--- src/rtl/pulse_meter.sv ---
// pulse_meter: measures the width, in clock cycles, of each high pulse on
// `in` and hands every measured width to a byte consumer over a 4-phase
// dav_/rfd handshake.  A small FIFO buffers widths measured while the
// consumer is busy.
//
// Optional feature macro: PULSE_METER_OVF_EN
//   defined   -> `ovf` port present; sticky flag set when a width is dropped
//   undefined -> no `ovf` port; dropped widths are silently discarded
//
// Handshake (producer side): data is valid while dav_==0 and never changes
// while dav_==0.  The producer only lowers dav_ when rfd==1.  It raises dav_
// once the consumer drops rfd.  It then waits for rfd to return to 1 before
// it may offer the next value.
//
// dbg_state exposes the output FSM state (0=IDLE, 1=PRESENT, 2=RELEASE).
module pulse_meter #(
  parameter int W     = 8,
  parameter int DEPTH = 4
) (
  input  logic         clock,
  input  logic         reset_,
  input  logic         in,
  output logic         dav_,
  input  logic         rfd,
  output logic [W-1:0] data,
`ifdef PULSE_METER_OVF_EN
  output logic         ovf,
`endif
  output logic [1:0]   dbg_state
);

  localparam int AW = (DEPTH > 1) ? $clog2(DEPTH) : 1;
  localparam logic [AW:0] FULL_COUNT = (AW+1)'(DEPTH);

  typedef enum logic [1:0] {
    IDLE    = 2'd0,
    PRESENT = 2'd1,
    RELEASE = 2'd2
  } state_t;

  // ---------------------------------------------------------------------
  // Input register and width counter
  // ---------------------------------------------------------------------
  logic         in_q;
  logic [W-1:0] cnt_q, cnt_d;
  logic         push;

  // Count while the registered input is high (saturating).  The first low
  // sample after a non-zero count ends the pulse and requests a push.
  always_comb begin
    cnt_d = cnt_q;
    push  = 1'b0;
    if (in_q) begin
      if (cnt_q != {W{1'b1}}) begin
        cnt_d = cnt_q + 1'b1;
      end
    end else if (cnt_q != '0) begin
      push  = 1'b1;
      cnt_d = '0;
    end
  end

  // Input sampling and counter state.
  always_ff @(posedge clock) begin
    if (!reset_) begin
      in_q  <= 1'b0;
      cnt_q <= '0;
    end else begin
      in_q  <= in;
      cnt_q <= cnt_d;
    end
  end

  // ---------------------------------------------------------------------
  // FIFO
  // ---------------------------------------------------------------------
  logic [W-1:0]  mem_q [DEPTH];
  logic [AW-1:0] wr_ptr_q, wr_ptr_d;
  logic [AW-1:0] rd_ptr_q, rd_ptr_d;
  logic [AW:0]   count_q, count_d;
  logic          fifo_empty;
  logic          fifo_full;
  logic          pop;
  logic          push_ok;

  assign fifo_empty = (count_q == '0);
  assign fifo_full  = (count_q == FULL_COUNT);

  // A push into a full FIFO is accepted only if a pop frees the slot in the
  // same cycle; otherwise the width is dropped and the FIFO is unchanged.
  assign push_ok = push && (!fifo_full || pop);

  // Pointer and occupancy update for simultaneous push/pop.
  always_comb begin
    wr_ptr_d = wr_ptr_q;
    rd_ptr_d = rd_ptr_q;
    count_d  = count_q;
    if (push_ok) begin
      wr_ptr_d = wr_ptr_q + 1'b1;
    end
    if (pop) begin
      rd_ptr_d = rd_ptr_q + 1'b1;
    end
    case ({push_ok, pop})
      2'b10:   count_d = count_q + 1'b1;
      2'b01:   count_d = count_q - 1'b1;
      default: count_d = count_q;
    endcase
  end

  // FIFO pointers and occupancy.
  always_ff @(posedge clock) begin
    if (!reset_) begin
      wr_ptr_q <= '0;
      rd_ptr_q <= '0;
      count_q  <= '0;
    end else begin
      wr_ptr_q <= wr_ptr_d;
      rd_ptr_q <= rd_ptr_d;
      count_q  <= count_d;
    end
  end

  // FIFO storage; contents are don't-care while unoccupied, so no reset.
  always_ff @(posedge clock) begin
    if (reset_ && push_ok) begin
      mem_q[wr_ptr_q] <= cnt_q;
    end
  end

  // ---------------------------------------------------------------------
  // Output handshake FSM
  // ---------------------------------------------------------------------
  state_t       state_q, state_d;
  logic [W-1:0] data_q, data_d;

  // Next state and load decision; data only changes on IDLE->PRESENT.
  always_comb begin
    state_d = state_q;
    data_d  = data_q;
    pop     = 1'b0;
    case (state_q)
      IDLE: begin
        if (!fifo_empty && rfd) begin
          pop     = 1'b1;
          data_d  = mem_q[rd_ptr_q];
          state_d = PRESENT;
        end
      end
      PRESENT: begin
        if (!rfd) begin
          state_d = RELEASE;
        end
      end
      RELEASE: begin
        if (rfd) begin
          state_d = IDLE;
        end
      end
      default: begin
        state_d = IDLE;
      end
    endcase
  end

  // FSM state and output data register.
  always_ff @(posedge clock) begin
    if (!reset_) begin
      state_q <= IDLE;
      data_q  <= '0;
    end else begin
      state_q <= state_d;
      data_q  <= data_d;
    end
  end

  assign dav_      = (state_q != PRESENT);
  assign data      = data_q;
  assign dbg_state = state_q;

`ifdef PULSE_METER_OVF_EN
  logic ovf_q;
  logic drop;

  assign drop = push && fifo_full && !pop;

  // Sticky overflow: set on any dropped width, cleared only by reset.
  always_ff @(posedge clock) begin
    if (!reset_) begin
      ovf_q <= 1'b0;
    end else if (drop) begin
      ovf_q <= 1'b1;
    end
  end

  assign ovf = ovf_q;
`endif

endmodule

--- config.mk ---
export PLATFORM = ihp-sg13g2
export DESIGN_NAME = pulse_meter
export DESIGN_NICKNAME = d
export VERILOG_FILES = /design/src/rtl/pulse_meter.sv
export SDC_FILE = /design/constraint.sdc
export NUM_CORES = 1
export LEC_CHECK = 0
export ABC_AREA = 1
export CAP_MARGIN = 20
export CORE_MARGIN = 20
export CORE_UTILIZATION = 41
export CTS_CLUSTER_SIZE = 4
export DETAILED_ROUTE_END_ITERATION = 10
export DONT_BUFFER_PORTS = 1
export PLACE_DENSITY = 0.57
export SYNTH_ARGS = -nofsm -noshare
export SYNTH_HDL_FRONTEND = slang
export SYNTH_SLANG_ARGS = --single-unit
--- constraint.sdc ---
create_clock -name clock -period 1.3 [get_ports clock]
set_input_delay 0.26 -clock clock [delete_from_list [all_inputs] [get_ports clock]]
set_output_delay 0.26 -clock clock [all_outputs]
set_load 0.01 [all_outputs]
==> results.ini, run 1 <==
[yosys]
synth.distinct_cells = 28
synthTopCellsByCount = nand2_1 (69), dfrbpq_1 (58), a21oi_1 (33)
yosysSeqAreaShare = 0.552
yosys_warnings = 1
synthFlopType = dfrbpq_1
synth_most_common_cell = nand2_1
netlist_area_mm2 = 0.00515
yosys.area.top_type_share = 0.552
synth_area_per_cell_um2 = 16.0
synthCells = 321
netlist_top_cells_area = dfrbpq_1 (55%), nand2_1 (9.7%), a21oi_1 (5.8%)
ys_ff_latch = 58
synth_area_leader_cell = dfrbpq_1

[routing]
postRouteAntennaNets = 0
first_pass_iters = 4
vias = 2286
detail_route.wl_per_cell_um = 20.9
totalWireLength_um = 8890
vias_per_cell = 5.38
drc = 0
drt_iter0_drc = 105

[flow_run]
maxCapViolCount = 0

[final_layout]
final_core_util = 0.522
final_nets = 425
final_layout_size_suffix_gt1_frac = 0.0988
antenna_cells = 0
layoutNonFillerInstCount = 425
synthToLayoutAreaGrowth_pct = 20.0

[timing]
setup_viol = 0
tightest_slew_ns = 0.283
rsz0062_at_grt = true
fanout_violations = 1
timing.hold.ws_ns = 0.0117
fin_crit_sh = 0.931
finClkSkew_ns = 0.00470
slew_headroom = 0.887
hold_viol = 0
final.min_clock_period_ns = 1.21
finalMaxSlewViolations = 0
setup_tns_ns = 0
max_freq_mhz = 826

[power_and_ir_drop]
vdd_drop_max_uv = 13100
p_leak_nw = 375
cellPowerDensity_mw_per_mm2 = 841

[critical_path]
critPathLaunchType = flop
startpoint = cnt_q[2]
reg2reg_depth = 9
path_max_fanout = 5
end_kind = flop
regToRegStartpoint = cnt_q[2]
critPathArrivalTime_ns = 1.42
cp.required_ns = 1.51
crit_type = reg2reg

[placement]
gp_congestion = 0.488
place_inst = 400
post-dp-hpwl_um = 6980
portBuffers = 0

[status]
violations = fanout limit
status = finished with violations

[grt]
grt_overflow = 0
grt_usage = 0.0561
antenna_found_initial = 0
grt_pass1_wl_um = 14400
grt_pass1_vias = 2323
grt_start_max_net_pins = 18

[cts]
htree_levels = 4
cts_tree = done
cts_buffers = 17
cts_num_sinks = 58
clk_latency_ns = 0.33
root_buffer = buf_4
clockBufferDepth = 2
clkTransAtPathRegs_ns = 0.03

[die]
initial_core_util = 0.435
coreArea_mm2 = 0.0118
num_io_pins = 15
die_x_um = 152
tapCellCount = 0
floorplan.rows = 28
die_h_um = 152
die-area_mm2 = 0.0231

[worst_hold_path]
hold_class = in2reg
hold_start = reset_
whs_path_depth = 2

## path summary, 6_finish.rpt
check | to | slack, ns
setup / recovery | cnt_q[1] | 0.09
hold / removal | in_q | 0.01
setup reg to reg | cnt_q[1] | 0.09
hold reg to reg | mem_q[2][7] | 0.29
## layout make-up
cell class,count,area (um2)
repair buffers,36,301
clock inverters,6,32.7
tie cells,58,421
multi-input cells,222,2020
clock buffers,17,392
flip-flops and latches,58,2840
inverters,28,167
fillers,715,5660
## power breakdown
| part | switching (W) | internal, W |
|---|---|---|
| clock | 0.000524 | 0.000939 |
| combinational | 0.000462 | 0.000332 |
| sequential | 0.000148 | 0.00279 |
## cells by family after synthesis
family	count (synthesis)	share of synthesized area
simple gates	143	0.235
xor+xnor	1	0.00282
other cells	1	0.00141
compound gates	70	0.126
mux	8	0.0282
flops	58	0.552
buf+inv	40	0.0546
## routing by layer
| layer | GRT usage | vias to the layer above | routed length [um] |
|---|---|---|---|
| Metal5 | 0 | - | 0 |
| Metal4 | 0 | 0 | 160 |
| Metal3 | 0.0809 | 29 | 3530 |
| Metal2 | 0.152 | 998 | 5200 |
| Metal1 | - | 1259 | - |
## flip-flops by register name, indices dropped and copies added (netlist names)
register,cells
rd_ptr_q,2
dbg_state,2
cnt_q,8
wr_ptr_q,2
count_q,3
in_q,1
data,8
mem_q,32
## what timing repair did
item,4_1_cts,5_1_grt
setup endpoints to repair,0,11
gates resized for setup,0,4
hold buffers,1,1
setup buffers,0,0
hold endpoints to repair,1,1
## metrics by stage
step | total power, W | cell area [um2] | worst slack [ns]
4_1_cts | 0.00524 | 6150 | 0.0327
2_1_floorplan | 0.00353 | 5560 | 0.202
3_5_place_dp | 0.00376 | 5710 | 0.0565
6_report | 0.00520 | 6180 | 0.0897
3_3_place_gp | 0.00375 | 5710 | 0.112
5_1_grt | 0.00545 | 6180 | -0.0156
## worst max-delay path, stage by stage (launching register included)
cell and delay, ns:
dfrbpq_1 0.23, inv_1 0.09, nor2_2 0.11, nand2_2 0.08, nor2_2 0.09, nand3_1 0.16, nand2_2 0.10, nand2_1 0.08
nand2_1 0.05, nor2b_1 0.10
## placed cells by master, fill, tap and decap left out
master	n
nor2_1	8
nand2_1	68
mux2_1	8
nand2b_2	2
nor2_2	7
dlygate4sd3_1	2
dfrbpq_2	1
buf_2	3
nand4_1	1
o21ai_1	29
nand2b_1	11
nand2_2	6
a22oi_1	8
nor3_2	1
nand3_1	25
xnor2_1	1
buf_8	17
tiehi	58
buf_1	30
inv_2	1
nand3b_1	1
nor3_1	6
buf_4	1
inv_1	32
inv_8	1
dfrbpq_1	57
or2_1	1
nor2b_2	2
a21oi_1	33
nor2b_1	4
Note: power is estimated with default switching activity, not from simulation.
==> inputs of run 2 (changes only) <==
--- a/config.mk
+++ b/config.mk
@@ -12,6 +12,7 @@
 export CTS_CLUSTER_SIZE = 4
 export DETAILED_ROUTE_END_ITERATION = 10
 export DONT_BUFFER_PORTS = 1
+export MAX_ROUTING_LAYER = Metal4
 export PLACE_DENSITY = 0.57
 export SYNTH_ARGS = -nofsm -noshare
 export SYNTH_HDL_FRONTEND = slang
==> results.ini, run 2 (synthesized netlist as in run 1, its figures left out) <==
[status]
status = finished with violations
violations = fanout limit

[die]
die_h_um = 152
die_x_um = 152
coreArea_mm2 = 0.0118
floorplan.rows = 28
initial_core_util = 0.435
tapCellCount = 0
die-area_mm2 = 0.0231
num_io_pins = 15

[timing]
finClkSkew_ns = 0.00460
hold_viol = 0
fanout_violations = 1
finalMaxSlewViolations = 0
fin_crit_sh = 0.944
timing.hold.ws_ns = 0.0112
final.min_clock_period_ns = 1.23
setup_viol = 0
max_freq_mhz = 815
tightest_slew_ns = 0.287
rsz0062_at_grt = true
slew_headroom = 0.885

[final_layout]
synthToLayoutAreaGrowth_pct = 20.0
final_area_mm2 = 0.00618
final_layout_size_suffix_gt1_frac = 0.0988
largest_register_ffs = 32
final_nets = 425
antenna_cells = 0
most-common-layout-cells = nand2_1 (68), tiehi (58), dfrbpq_1 (57)
final_common_cell = nand2_1
regMostFlops = mem_q
fillerInstances = 715

[routing]
vias = 2282
wl_metal2_um = 5240
metal4RoutedLength_um = 113
wl_metal3_um = 3540
detail_route.wl_per_cell_um = 20.9
totalWireLength_um = 8890
postRouteAntennaNets = 0
drc = 0
first_pass_iters = 4
drt_iter0_drc = 101
vias_per_cell = 5.37

[power_and_ir_drop]
switching_share = 0.218
p_leak_nw = 375
p_total_w = 0.00520
switchingPower_w = 0.00113
vdd_drop_max_uv = 13100
p_clk_frac = 0.282
power_frac_comb = 0.153
p_int_w = 0.00406
p_seq_frac = 0.565
cellPowerDensity_mw_per_mm2 = 841

[critical_path]
cp_slowest_cell = dfrbpq_1
worst-r2r-setup-slack_ns = 0.07
path_delay_family = simple AND/OR/NAND/NOR gates
cp.required_ns = 1.51
regToRegStartpoint = cnt_q[2]
crit_type = reg2reg
path_max_fanout = 5
critPathLaunchType = flop
end_kind = flop
reg2reg_depth = 9
path_buf_inv = 1
critPathArrivalTime_ns = 1.43
cp_slowest_stage_delay_ns = 0.23
crit_chain = inv_1, nor2_2, nand2_2, nor2_2, nand3_1, nand2_2, nand2_1, nand2_1, nor2b_1
timing.rr.end = cnt_q[1]

[cts]
clockBufferDepth = 2
cts_buffers = 17
post_cts.repair.setup_buffers = 0
clk_latency_ns = 0.33
clkTransAtPathRegs_ns = 0.03
cts_tree = done
cts_num_sinks = 58
root_buffer = buf_4
htree_levels = 4

[grt]
grt_pass1_vias = 2343
grt_overflow = 0
grt_usage = 0.0779
grt_start_max_net_pins = 18
grt_pass1_wl_um = 14500
antenna_found_initial = 0

[worst_hold_path]
hold_start = reset_
whs_path_depth = 2
holdPathEnd = in_q
hold_class = in2reg

[placement]
post-dp-hpwl_um = 6980
dpl-instance-area_mm2 = 0.00571
portBuffers = 0
gp_congestion = 0.584

[flow_run]
maxCapViolCount = 0

run 2: metal layers:
| layer | global-route usage | vias to the layer above | part of all wire |
|---|---|---|---|
| Metal4 | 0 | 0 | 0.013 |
| Metal3 | 0.0809 | 33 | 0.40 |
| Metal1 | - | 1256 | - |
| Metal2 | 0.152 | 993 | 0.59 |
| Metal5 | - | - | 0 |
run 2: repair_timing:
item	4_1_cts	5_1_grt
hold endpoints to repair	1	1
hold buffers	1	1
resized for setup	0	4
endpoints found under the setup margin	0	11
run 2: how the worst max path moves through the flow:
stage,from,to,cells past startpoint
after floorplan,reset_,mem_q[2][6],6
after global placement,count_q[0],mem_q[1][1],9
final,cnt_q[2],cnt_q[1],9
after CTS,cnt_q[0],cnt_q[1],9
after global routing,cnt_q[1],cnt_q[1],9
after detailed placement,cnt_q[0],cnt_q[1],9
run 2: cell type report:
type | count | area (um2) | area share
clock buffers | 17 | 392 | 0.0634
flip-flops and latches | 58 | 2840 | 0.460
repair buffers | 36 | 301 | 0.0487
multi-input cells | 222 | 2020 | 0.327
tie cells | 58 | 421 | 0.0681
clock inverters | 6 | 32.7 | 0.00528
inverters | 28 | 167 | 0.0270
run 2: power by group through the flow:
stage                     combinational [W]  sequential, W  clock [W]
after detailed placement           0.000789        0.00297          0
after CTS                          0.000794        0.00295    0.00150
after global routing               0.000905        0.00297    0.00158
final                              0.000795        0.00294    0.00146
after floorplan                    0.000605        0.00292          0
after global placement             0.000778        0.00297          0
run 2: per-stage QoR:
stage                      util  cells  TNS (ns)  setup WS, ns
final                     0.522    425         0        0.0732
after global routing      0.522    425   -0.0199       -0.0156
after CTS                 0.520    424         0        0.0327
after detailed placement  0.483    400         0        0.0565
after global placement    0.483    400         0         0.112
after floorplan               -    378         0         0.202
==> inputs of run 3 (changes only) <==
==> constraint.sdc (replaced) <==
create_clock -name clock -period 1.2 [get_ports clock]
set_input_delay 0.24 -clock clock [delete_from_list [all_inputs] [get_ports clock]]
set_output_delay 0.24 -clock clock [all_outputs]
set_load 0.01 [all_outputs]
==> results.ini, run 3 (synthesized netlist as in run 1, its figures left out) <==
[critical_path]
cp.required_ns = 1.40
critPathArrivalTime_ns = 1.33
path_max_fanout = 8
end_kind = flop
crit_type = reg2reg
critPathLaunchType = flop

[cts]
cts_buffers = 17
htree_levels = 4
cts_num_sinks = 58
clockBufferDepth = 2
clkTransAtPathRegs_ns = 0.03
root_buffer = buf_4
cts_tree = done
clk_latency_ns = 0.33

[timing]
final.min_clock_period_ns = 1.13
max_freq_mhz = 889
fanout_violations = 1
finClkSkew_ns = 0.00261
fin_crit_sh = 0.938
finalMaxSlewViolations = 0
tightest_slew_ns = 0.240
hold_viol = 0
setup_viol = 0
slew_headroom = 0.904

[routing]
first_pass_iters = 4
drt_iter0_drc = 85
postRouteAntennaNets = 0
vias = 2290
drc = 0
vias_per_cell = 5.19
totalWireLength_um = 9130
detail_route.wl_per_cell_um = 20.7

[power_and_ir_drop]
cellPowerDensity_mw_per_mm2 = 897
p_total_w = 0.00573
p_leak_nw = 370
vdd_drop_max_uv = 11700

[die]
coreArea_mm2 = 0.0118
floorplan.rows = 28
die-area_mm2 = 0.0231
die_x_um = 152
initial_core_util = 0.435
die_h_um = 152
tapCellCount = 0
num_io_pins = 15

[grt]
grt_start_max_net_pins = 17
grt_pass1_vias = 2378
grt_overflow = 0
grt_pass1_wl_um = 14500
grt_usage = 0.0784
antenna_found_initial = 0

[final_layout]
most-common-layout-cells = nand2_1 (68), tiehi (58), dfrbpq_1 (54)
synthToLayoutAreaGrowth_pct = 24.0
antenna_cells = 0
regMostFlops = mem_q
largest_register_ffs = 32
fillerInstances = 686
final_layout_size_suffix_gt1_frac = 0.118
layoutNonFillerInstCount = 441
final_nets = 441
final_common_cell = nand2_1

[placement]
portBuffers = 0
place_inst = 403
post-dp-hpwl_um = 6750
gp_congestion = 0.585

[flow_run]
maxCapViolCount = 0

[status]
violations = fanout limit
status = finished with violations

[worst_hold_path]
hold_class = in2reg

-- run 3: cell count changes in the layout (fill, tap and decap cells not counted), sizes merged --
| cell | delta |
|---|---|
| buf | +12 |
| dlygate4sd3 | +4 |
-- run 3: where the power goes --
part | switching [W] | internal (W) | total [W]
clock network | 0.000569 | 0.00102 | 0.00159
logic | 0.000544 | 0.000409 | 0.000953
registers | 0.000164 | 0.00303 | 0.00319
total | 0.00128 | 0.00445 | 0.00573
-- run 3: worst max-delay path, stage by stage (launching register included) --
cell and delay [ns]:
dfrbpq_1 0.21, nor2_2 0.05, nand2_2 0.04, nor2_2 0.03, nor2b_2 0.07, nand2b_2 0.07, nor2b_2 0.10, nand3_1 0.13
buf_4 0.12, buf_8 0.08, o21ai_1 0.08
-- run 3: final cells by class --
type	instances	area, um2	share of cell area
clock inverters	6	32.7	0.00512
multi-input cells	222	2030	0.319
clock buffers	17	392	0.0614
tie cells	58	421	0.0659
repair buffers	52	486	0.0762
inverters	28	169	0.0264
flip-flops and latches	58	2850	0.446
-- run 3: per-layer routing --
metal   GRT usage  wire [um]  up-vias
Metal3     0.0842       3660       25
Metal2      0.149       5360      975
Metal1          -          -     1290
Metal5          -          0        -
Metal4          0        110        0
-- run 3: worst paths after layout --
path                                     to  depth (start not counted)  slack [ns]         from
worst max-delay path            mem_q[1][6]                         10        0.07     cnt_q[1]
worst min-delay path               cnt_q[7]                          2        0.04       reset_
worst max register to register  mem_q[1][6]                         10        0.07     cnt_q[1]
worst min register to register  mem_q[2][1]                          2        0.28  mem_q[2][1]
-- run 3: what timing repair did --
action,CTS,global route
endpoints found under the hold margin,8,1
setup buffers,0,9
endpoints found under the setup margin,0,39
hold buffers,5,1
resized for setup,0,11
-- run 3: stage by stage --
step	setup TNS, ns	worst slack (ns)	util	hold slack (ns)	instance area [um2]
floorplan	0	0.105	-	0.265	5560
global placement	0	0.0941	0.487	0.275	5760
detailed placement	0	0.0367	0.487	0.279	5760
CTS	0	0.00974	0.529	0.00207	6270
global route	-0.0131	-0.0130	0.539	0.0295	6380
finish	0	0.0748	0.539	0.0383	6380
